$ cat src/rtl/fwd_hazard_unit.sv
// Forwarding and load-use hazard unit for the 5-stage MIPS pipeline.
// Optional feature: define FWD_STATS_EN to add the saturating stall_count output.
module fwd_hazard_unit (
   input  logic       clock,
   input  logic       reset,
   input  logic       id_valid,
   input  logic [5:0] id_op,
   input  logic [4:0] id_rs,
   input  logic [4:0] id_rt,
   input  logic [4:0] id_rd,
   input  logic       flush,
   output logic       stall,
   output logic [1:0] fa,
   output logic [1:0] fb
`ifdef FWD_STATS_EN
   ,
   output logic [15:0] stall_count
`endif
);

   localparam logic [5:0] ALU_OP  = 6'd0;
   localparam logic [5:0] J_OP    = 6'd2;
   localparam logic [5:0] JAL_OP  = 6'd3;
   localparam logic [5:0] BEQ_OP  = 6'd4;
   localparam logic [5:0] ADDI_OP = 6'd8;
   localparam logic [5:0] LW_OP   = 6'd35;
   localparam logic [5:0] SW_OP   = 6'd43;

   localparam logic [1:0] SEL_IDEX  = 2'b00;
   localparam logic [1:0] SEL_MEMWB = 2'b01;
   localparam logic [1:0] SEL_EXMEM = 2'b10;

   typedef struct packed {
      logic       wr;
      logic [4:0] dst;
      logic       is_lw;
   } shadow_t;

   // Index 0 = EX, 1 = MEM, 2 = WB.
   shadow_t stage [3];

   logic       id_wr;
   logic [4:0] id_dst;
   logic       id_is_lw;
   logic       uses_rs;
   logic       uses_rt;
   logic       ex_rs_hit, ex_rt_hit;
   logic       mem_rs_hit, mem_rt_hit;
   logic       hazard;
   logic       advance;
   logic [1:0] fa_next, fb_next;

   always_comb begin
      // NOTE: every output of this block gets a default first so no path infers a latch.
      id_wr   = 1'b0;
      id_dst  = 5'd0;
      uses_rs = 1'b0;
      uses_rt = 1'b0;
      case (id_op)
         ALU_OP:  begin id_wr = 1'b1; id_dst = id_rd; uses_rs = 1'b1; uses_rt = 1'b1; end
         LW_OP:   begin id_wr = 1'b1; id_dst = id_rt; uses_rs = 1'b1; end
         ADDI_OP: begin id_wr = 1'b1; id_dst = id_rt; uses_rs = 1'b1; end
         JAL_OP:  begin id_wr = 1'b1; id_dst = 5'd31; end
         SW_OP:   begin uses_rs = 1'b1; uses_rt = 1'b1; end
         BEQ_OP:  begin uses_rs = 1'b1; uses_rt = 1'b1; end
         J_OP:    ;
         default: ;
      endcase
      // $0 is hard-wired, so it is never a forwarding source.
      if (id_dst == 5'd0)
         id_wr = 1'b0;
   end

   assign id_is_lw = (id_op == LW_OP);

   assign hazard = stage[0].is_lw & stage[0].wr &
                   ((uses_rs & (id_rs == stage[0].dst)) | (uses_rt & (id_rt == stage[0].dst)));

   // Reset overrides the hazard so a pending stall drops in the reset cycle itself.
   assign stall   = ~reset & id_valid & ~flush & hazard;
   assign advance = id_valid & ~flush & ~stall;

   // A load in EX never supplies ALUOut; the stall moves it to MEM first.
   assign ex_rs_hit  = stage[0].wr & ~stage[0].is_lw & (stage[0].dst == id_rs);
   assign ex_rt_hit  = stage[0].wr & ~stage[0].is_lw & (stage[0].dst == id_rt);
   assign mem_rs_hit = stage[1].wr & (stage[1].dst == id_rs);
   assign mem_rt_hit = stage[1].wr & (stage[1].dst == id_rt);

   always_comb begin
      fa_next = SEL_IDEX;
      if (uses_rs & ex_rs_hit)       fa_next = SEL_EXMEM;
      else if (uses_rs & mem_rs_hit) fa_next = SEL_MEMWB;

      fb_next = SEL_IDEX;
      if (uses_rt & ex_rt_hit)       fb_next = SEL_EXMEM;
      else if (uses_rt & mem_rt_hit) fb_next = SEL_MEMWB;
   end

   always_ff @(posedge clock) begin
      if (reset) begin
         // NOTE: sequential state uses non-blocking assignments so every stage shifts from pre-edge values.
         stage[0] <= '0;
         stage[1] <= '0;
         stage[2] <= '0;
         fa       <= SEL_IDEX;
         fb       <= SEL_IDEX;
      end else begin
         stage[2] <= stage[1];
         stage[1] <= stage[0];
         if (advance) begin
            stage[0] <= '{wr: id_wr, dst: id_dst, is_lw: id_is_lw};
            fa       <= fa_next;
            fb       <= fb_next;
         end else begin
            stage[0] <= '0;
            fa       <= SEL_IDEX;
            fb       <= SEL_IDEX;
         end
      end
   end

`ifdef FWD_STATS_EN
   always_ff @(posedge clock) begin
      if (reset)
         stall_count <= 16'd0;
      else if (stall && (stall_count != 16'hFFFF))
         stall_count <= stall_count + 16'd1;
   end
`endif

endmodule

$ cat config.mk
export PLATFORM = ihp-sg13g2
export DESIGN_NAME = fwd_hazard_unit
export DESIGN_NICKNAME = d
export VERILOG_FILES = /design/src/rtl/fwd_hazard_unit.sv
export SDC_FILE = /design/constraint.sdc
export NUM_CORES = 1
export LEC_CHECK = 0
export ABC_AREA = 1
export BUFFER_PORTS_ARGS = -buffer_cell sg13g2_buf_1
export CAP_MARGIN = 40
export CORE_MARGIN = 25
export CORE_UTILIZATION = 45
export CTS_CLUSTER_DIAMETER = 100
export DETAILED_ROUTE_END_ITERATION = 7
export HOLD_SLACK_MARGIN = 0.15
export PLACE_DENSITY = 0.73
export REMOVE_ABC_BUFFERS = 1
export SYNTH_ARGS = -nofsm -noshare
export SYNTH_HDL_FRONTEND = slang
export SYNTH_SLANG_ARGS = --single-unit
$ cat constraint.sdc
create_clock -name clock -period 1.15 [get_ports clock]
set_clock_uncertainty 0.15 [all_clocks]
set_input_delay 0.115 -clock clock [delete_from_list [all_inputs] [get_ports clock]]
set_output_delay 0.115 -clock clock [all_outputs]
set_load 0.02 [all_outputs]
==> results of run 1 <==
## flip-flops by register name (all words and copies together) (netlist names)
| name | count |
|---|---|
| fa | 2 |
| fb | 2 |
| stage | 13 |
## final timing paths
check / from / endpoint
worst max-delay path: stage[0][2]$_SDFF_PP0_ / stall
worst min-delay path: stage[0][2]$_SDFF_PP0_ / stage[0][9]$_SDFF_PN0_
worst max register to register: stage[0][2]$_SDFF_PP0_ / stage[0][4]$_SDFF_PP0_
worst min register to register: stage[0][2]$_SDFF_PP0_ / stage[0][9]$_SDFF_PN0_
## area by class of cell
type	count	area, um2
Fill cell	246	1550
Multi-Input combinational cell	112	1120
Sequential cell	17	842
Timing Repair Buffer	54	523
Tie cell	17	123
Inverter	12	68.9
Clock buffer	5	45.4
Clock inverter	3	16.3
## cell families (layout without fill, tap and decap cells)
| kind of cell | Yosys count | count (layout) |
|---|---|---|
| simple gates | 90 | 90 |
| xor+xnor | 18 | 18 |
| flops | 17 | 17 |
| buf+inv | 13 | 74 |
| compound gates | 4 | 4 |
| other cells | 1 | 17 |
## stage by stage
stage | setup slack, ns | utilization (%)
2_1_floorplan | 0.0973 | -
3_3_place_gp | 0.00379 | 57.8
3_5_place_dp | -0.0278 | 57.8
4_1_cts | -0.0770 | 63.6
5_1_grt | -0.214 | 63.9
6_report | -0.0984 | 63.9
## Yosys cell counts
cell / count
a21oi_1: 3
a21oi_2: 1
buf_8: 1
dfrbpq_1: 17
inv_1: 11
inv_2: 1
nand2_1: 21
nand2_2: 8
nand2b_1: 3
nand3_1: 7
nor2_1: 20
nor2_2: 8
nor2b_1: 10
nor2b_2: 8
nor3_1: 5
tiehi: 1
xnor2_1: 8
xor2_1: 10
## layer usage
| metal | part of all wire, % | GRT usage (%) |
|---|---|---|
| Metal2 | 58 | 10.9 |
| Metal3 | 41 | 7.07 |
| Metal4 | 1.3 | 0 |
| Metal5 | 0 | 0 |
## power groups by stage
stage | clock network (uW) | logic (uW) | registers (uW)
after floorplan | 0 | 56.8 | 812
after global routing | 273 | 138 | 797
after detailed placement | 0 | 109 | 812
after CTS | 242 | 121 | 799
final | 234 | 123 | 799
after global placement | 0 | 107 | 812
## timing repair
action	4_1_cts	5_1_grt
pin swaps	4	5
endpoints found under the hold margin	17	0
gates resized for setup	10	3
hold buffers	9	0
setup buffers	1	1
cloned	0	0
setup endpoints to repair	2	12
==> results.toml, run 1 <==
[synthesis]
ys_ff_latch = 17
syn_area_per_cell_um2 = 14.2
yosysSeqAreaShare_pct = 40.9
synth_xor_area_share_pct = 12.8
synth_mux_area_share_pct = 0
ys_top_cells_by_area = "dfrbpq_1 (41%), nand2_1 (7.5%), nor2_1 (7.1%)"
netlist_instances = 143
netlist.area_leader.share_pct = 40.9
synth_comb_area_leader = "simple AND/OR/NAND/NOR gates"
netlist_area_um2 = 2030
synth_warnings = 1
synth.distinct_cells = 18
synth-simple-area-share_pct = 39.3
yosysTopAreaCell = "dfrbpq_1"
synth_compound_gate_area_share_pct = 2.05

[timing]
setup_ws_ns = -0.0984
hold_ws_ns = 0.148
setup_tns_ns = -0.0984
drv_fanout = 0
finalSetupViolCount = 1
rsz0062_at_grt = "true"
period_minus_slack_ns = 1.25
fmax_ghz = 0.801
relSlewSlack_pct = 92.9
drv_slew = 0
min_period_over_period_pct = 109
finalHoldViolations = 0
tightestPinTransition_ns = 0.178

[detailed_routing]
post_drt_wl_per_cell_um = 18.5
first_pass_iters = 4
wl_metal2_um = 2340
routed-via-count = 1019
drt-total-wl_um = 4070
wl_metal3_um = 1670
drt_iter0_markers = 64
via_per_inst = 4.63
drc = 0
antenna_left = 0
wl_metal4_um = 51

[critical_path]
path_max_fanout = 3
worstPathRequired_ns = 0.88
worstPathCellList = "xor2_1, nor2_2, nor2b_2, nand2_2, nand2_2, nand2_2, inv_2, buf_8"
critPathBufInv = 2
cpMostUsedCell = "nand2_2"
worst-r2r-setup-slack_ns = 0.01
crit_family = "simple AND/OR/NAND/NOR gates"
arrival_ns = 0.98
path_depth = 8
path_class = "reg2out"
end_kind = "output pin"
start_kind = "flop"
cp_slowest_stage_delay_ns = 0.20
slowest_stage = "dfrbpq_2"
reg2reg_depth = 9

[clock_network]
clock_latency_ns = 0.19
cts_root_buf = "buf_2"
clk_pin_slew_ns = 0.06
cts_inserted_buffers = 5
clock_sinks = 17
htreeDepth = 2
clk_path_buf_depth = 2
cts_tree = "done"

[status]
status = "complete, but fails checks"
violations = "setup timing"

[die]
std_cell_rows = 17
start_util_pct = 47.4
fp.dieW_um = 117
die_y_um = 117
core_um2 = 4290
dieArea_um2 = 13700
n_tap_cell = 0
boundaryPins = 30

[power_and_ir_drop]
p_sw_share_pct = 17.6
power_uw = 1160
ir_drop_v = 0.00335
leakagePower_uw = 0.107
internal_power_uw = 953
power_density_nw_per_um2 = 422
netSwitchingPower_uw = 204
sequentialPowerShare_pct = 69.1
combPwrFrac_pct = 10.7
clockPowerShare_pct = 20.2

[worst_hold_path]
min_path_cells = 1
min_path_type = "reg2reg"

[final_layout]
diodes = 0
syn2layout_area_growth_pct = 34.7
final_area_um2 = 2740
drive_above_1_share_pct = 20.5
final_nets = 244
fin_cells = 220
layout_common_cells = "buf_1 (42), nand2_1 (20), nor2_1 (17), tiehi (17), inv_1 (13)"
final_common_cell = "buf_1"

[placed_design]
globalplace.congestion = 0.495
port_buffers = 29
dp_hpwl_um = 3300
place_area_um2 = 2480
dp_cells = 202

[global_routing]
grt_max_degree = 7
grt_use_total_pct = 4.40
antenna_found_initial = 0
grt_pass1_vias = 1096
overflow = 0
grt_pass1_wl_um = 6660

[job]
maxCapViolCount = 0
Note: power is estimated with default switching activity, not from simulation.
==> run 2: changes to the inputs <==
CORE_MARGIN = 24   (was 25)
clock period = 1.3 ns   (was 1.15 ns; I/O delays follow)
==> results.toml, run 2 (synthesized netlist as in run 1, its figures left out) <==
[clock_network]
cts_inserted_buffers = 5
clk_path_buf_depth = 2
clk_pin_slew_ns = 0.05
clock_latency_ns = 0.19
cts_root_buf = "buf_2"
htreeDepth = 2
clock_sinks = 17
cts_tree = "done"

[die]
fp.dieW_um = 115
n_tap_cell = 0
core_um2 = 4320
boundaryPins = 30
die_y_um = 115
start_util_pct = 47.1
std_cell_rows = 17
dieArea_um2 = 13300

[detailed_routing]
via_per_inst = 4.61
wl_metal4_um = 56
drc = 0
routed-via-count = 1027
first_pass_iters = 4
wl_metal2_um = 2440
drt-total-wl_um = 4240
antenna_left = 0
drt_iter0_markers = 50
wl_metal3_um = 1750
post_drt_wl_per_cell_um = 19.0

[placed_design]
dp_slack_ns = 0.0199
dp_hpwl_um = 3310
place_area_um2 = 2390
globalplace.congestion = 0.500
port_buffers = 29
dp_cells = 192

[final_layout]
final_common_cell = "buf_1"
syn2layout_area_growth_pct = 36.8
final_nets = 247
largest_register_ffs = 13
fin_cells = 223
fillCellCount = 238
regMostFlops = "stage"
diodes = 0
largestRegisters = "stage x13, fa x2, fb x2"
layout_common_cells = "buf_1 (41), nand2_1 (21), tiehi (17)"
final_area_um2 = 2780
final_util_pct = 64.5
drive_above_1_share_pct = 20.2

[timing]
drv_slew = 0
fmax_ghz = 0.768
finalHoldViolations = 0
tightestPinTransition_ns = 0.177
period_minus_slack_ns = 1.30
finalSetupViolCount = 1
min_period_over_period_pct = 100
setup_ws_ns = -0.00140
rsz0062_at_grt = "true"
relSlewSlack_pct = 92.9
drv_fanout = 0

[critical_path]
end_kind = "output pin"
path_class = "reg2out"
worstPathRequired_ns = 1.02
path_max_fanout = 3
arrival_ns = 1.02
worstReg2RegStart = "stage[0][3]$_SDFF_PP0_"
start_kind = "flop"
startpoint = "stage[0][3]$_SDFF_PP0_"

[global_routing]
busiest_layer = "Metal2"
grt_max_degree = 8
antenna_found_initial = 0
grt_pass1_vias = 1034
grt_pass1_wl_um = 6660
metal3_usage_pct = 6.63
grt_use_total_pct = 4.46
overflow = 0
grtUsagemetal2_pct = 11.8
use_metal4_pct = 0

[power_and_ir_drop]
ir_drop_v = 0.00296
internal_power_uw = 848
sequentialPowerShare_pct = 68.8
p_sw_share_pct = 17.5
leakagePower_uw = 0.109
clockPowerShare_pct = 19.9
combPwrFrac_pct = 11.3
power_density_nw_per_um2 = 369
netSwitchingPower_uw = 180

[status]
violations = "setup timing"
status = "complete, but fails checks"

[job]
maxCapViolCount = 0

[worst_hold_path]
min_path_type = "in2reg"
min_from = "id_rt[2]"
## run 2: cell types whose count changed in the layout (fill, tap and decap cells not counted), sizes merged
cell,change
dlygate4sd3,+4
buf,-1
## run 2: per-layer routing
layer / vias up / part of all wire [%]
Metal1: 591 / -
Metal2: 428 / 57
Metal3: 8 / 41
Metal4: 0 / 1.3
Metal5: - / 0
## run 2: final cells by class
type	count	area, um2	area share, %
multi-input cells	112	1120	40.3
inverters	12	68.9	2.48
flip-flops and latches	17	842	30.2
clock inverters	3	16.3	0.587
clock buffers	5	45.4	1.63
tie cells	17	123	4.43
repair buffers	57	566	20.3
## run 2: worst paths after layout
path              depth (start not counted)                      end  slack (ns)
setup / recovery                          9                    stall      -0.001
hold reg to reg                           1  stage[0][12]$_SDFF_PN0_        0.15
setup reg to reg                         11         fa[1]$_SDFF_PP0_        0.02
hold / removal                            5   stage[0][3]$_SDFF_PP0_        0.15
## run 2: worst max-delay path, stage by stage, from the launching register on
cell and delay, ns:
dfrbpq_2 0.21, buf_1 0.08, xnor2_1 0.10, nand3_1 0.10
nor2b_2 0.07, nand2_2 0.07, nand2_2 0.04, nand2_2 0.06
inv_2 0.04, buf_8 0.07
## run 2: what timing repair did
| action | 4_1_cts | 5_1_grt |
|---|---|---|
| hold endpoints to repair | 17 | 0 |
| pin swaps | 1 | 7 |
| hold buffers | 13 | 0 |
| endpoints found under the setup margin | 1 | 8 |
| setup buffers | 5 | 7 |
| gates resized for setup | 6 | 7 |
## run 2: power by group through the flow
stage,combinational [uW],sequential (uW),clock (uW)
5_1_grt,128,706,229
2_1_floorplan,50.2,718,0
4_1_cts,110,707,209
6_report,116,708,205
3_5_place_dp,91.8,718,0
3_3_place_gp,88.7,718,0
## run 2: metrics by stage
step | setup TNS (ns) | hold slack (ns) | power, uW
after floorplan | 0 | 0.0328 | 768
after global placement | 0 | 0.134 | 807
after detailed placement | 0 | 0.135 | 810
after CTS | -0.00263 | 0.159 | 1030
after global routing | -0.0794 | 0.152 | 1060
final | -0.00140 | 0.153 | 1030
==> run 3: changes to the inputs <==
SETUP_SLACK_MARGIN = 0.1   (was not set)
==> results.toml, run 3 (synthesized netlist as in run 1, its figures left out) <==
[final_layout]
largestRegisters = "stage x13, fa x2, fb x2"
final_area_um2 = 2810
largest_register_ffs = 13
regArea_um2 = 842
fillCellCount = 229
final_nets = 247
syn2layout_area_growth_pct = 38.2
fin_cells = 223
regMostFlops = "stage"
diodes = 0
multi_input_area_um2 = 1130
final_common_cell = "buf_1"
drive_above_1_share_pct = 22.0
layout_common_cells = "buf_1 (40), nand2_1 (21), tiehi (17)"

[critical_path]
reg2reg_depth = 11
cp-endpoint = "stall"
arrival_ns = 1.02
path_class = "reg2out"
timing.rr.end = "fb[0]$_SDFF_PP0_"
worstReg2RegStart = "stage[0][2]$_SDFF_PP0_"
worstPathRequired_ns = 1.02
startpoint = "stage[0][3]$_SDFF_PP0_"
start_kind = "flop"
path_max_fanout = 3
end_kind = "output pin"
worst-r2r-setup-slack_ns = 0.02

[clock_network]
htreeDepth = 2
cts_inserted_buffers = 5
cts_tree = "done"
clk_path_buf_depth = 2
clock_latency_ns = 0.19
clock_sinks = 17
clk_pin_slew_ns = 0.05
cts_root_buf = "buf_2"

[detailed_routing]
post_drt_wl_per_cell_um = 19.1
drt-total-wl_um = 4260
drt_iter0_markers = 62
via_per_inst = 4.76
routed-via-count = 1061
wl_metal4_um = 90
wl_metal2_um = 2410
drc = 0
antenna_left = 0
first_pass_iters = 4
wl_metal3_um = 1760

[job]
maxCapViolCount = 0

[global_routing]
grt_pass1_vias = 1030
grt_pass1_wl_um = 6630
antenna_found_initial = 0
grt_use_total_pct = 4.52
overflow = 0
grt_max_degree = 7

[die]
die_y_um = 115
dieArea_um2 = 13300
start_util_pct = 47.1
core_um2 = 4320
n_tap_cell = 0
boundaryPins = 30
fp.dieW_um = 115
std_cell_rows = 17

[timing]
min_period_over_period_pct = 100
setup_tns_ns = 0
fmax_ghz = 0.769
hold_ws_ns = 0.159
finalHoldViolations = 0
drv_slew = 0
tightestPinTransition_ns = 0.178
drv_fanout = 0
rsz0062_at_grt = "true"
period_minus_slack_ns = 1.30
relSlewSlack_pct = 92.9
finalSetupViolCount = 0

[status]
status = "completed"

[placed_design]
port_buffers = 29
globalplace.congestion = 0.500
dp_hpwl_um = 3310
place_area_um2 = 2390
dp_cells = 192

[power_and_ir_drop]
ir_drop_v = 0.00242
leakagePower_uw = 0.110
power_uw = 1030
power_density_nw_per_um2 = 366

[worst_hold_path]
min_path_cells = 1
min_path_type = "reg2reg"
run 3: cell types whose count changed in the layout (fill, tap and decap cells not counted):
cell	change
buf_1	-1
buf_8	+1
nor2_2	+3
nor2_1	-3
run 3: worst max-delay path: stages (launching register included):
cell	delay [ns]
dfrbpq_2	0.21
xnor2_1	0.10
nand3_1	0.13
nor2b_2	0.09
nand2_2	0.07
nand2_2	0.05
nand2_2	0.06
inv_2	0.04
buf_8	0.07
run 3: how the worst min path moves through the flow:
| stage | start | end | slack (ns) |
|---|---|---|---|
| floorplan | reset | stage[0][10]$_SDFF_PN0_ | 0.03 |
| CTS | stage[0][1]$_SDFF_PP0_ | stage[0][8]$_SDFF_PN0_ | 0.15 |
| global placement | stage[0][6]$_SDFF_PP0_ | stage[0][13]$_SDFF_PN0_ | 0.13 |
| finish | stage[0][5]$_SDFF_PP0_ | stage[0][12]$_SDFF_PN0_ | 0.16 |
| detailed placement | stage[0][6]$_SDFF_PP0_ | stage[0][13]$_SDFF_PN0_ | 0.13 |
| global route | stage[0][5]$_SDFF_PP0_ | stage[0][12]$_SDFF_PN0_ | 0.16 |
run 3: layout make-up:
cell class                 instances  share of cell area (%)
inverter                          12                    2.45
tie                               17                    4.39
sequential                        17                    30.0
clock buffer                       5                    1.61
timing repair buffer              57                    20.7
multi-input combinational        112                    40.3
clock inverter                     3                   0.581
run 3: metal layers:
metal / up-vias / part of all wire [%] / GRT usage, %
Metal5: - / 0 / 0
Metal4: 0 / 2.1 / 0
Metal3: 22 / 41 / 6.58
Metal2: 447 / 57 / 12.2
Metal1: 592 / - / -
run 3: report_power, final:
group	switching, uW	internal (uW)	total, uW
clock network	119	83.2	202
registers	1.00	707	708
logic	57.8	61.1	119
run 3: metrics by stage:
| step | util [%] | worst slack, ns |
|---|---|---|
| 3_3_place_gp | 55.3 | 0.0900 |
| 3_5_place_dp | 55.3 | 0.0199 |
| 2_1_floorplan | - | 0.247 |
| 6_report | 65.1 | 0.000165 |
| 5_1_grt | 65.1 | -0.0520 |
| 4_1_cts | 64.1 | 0.0252 |
run 3: what timing repair did:
| item | 4_1_cts | 5_1_grt |
|---|---|---|
| pin swaps | 4 | 7 |
| endpoints found under the hold margin | 17 | 0 |
| setup endpoints to repair | 6 | 12 |
| resized for setup | 10 | 7 |
| hold buffers | 13 | 0 |
| setup buffers | 7 | 3 |
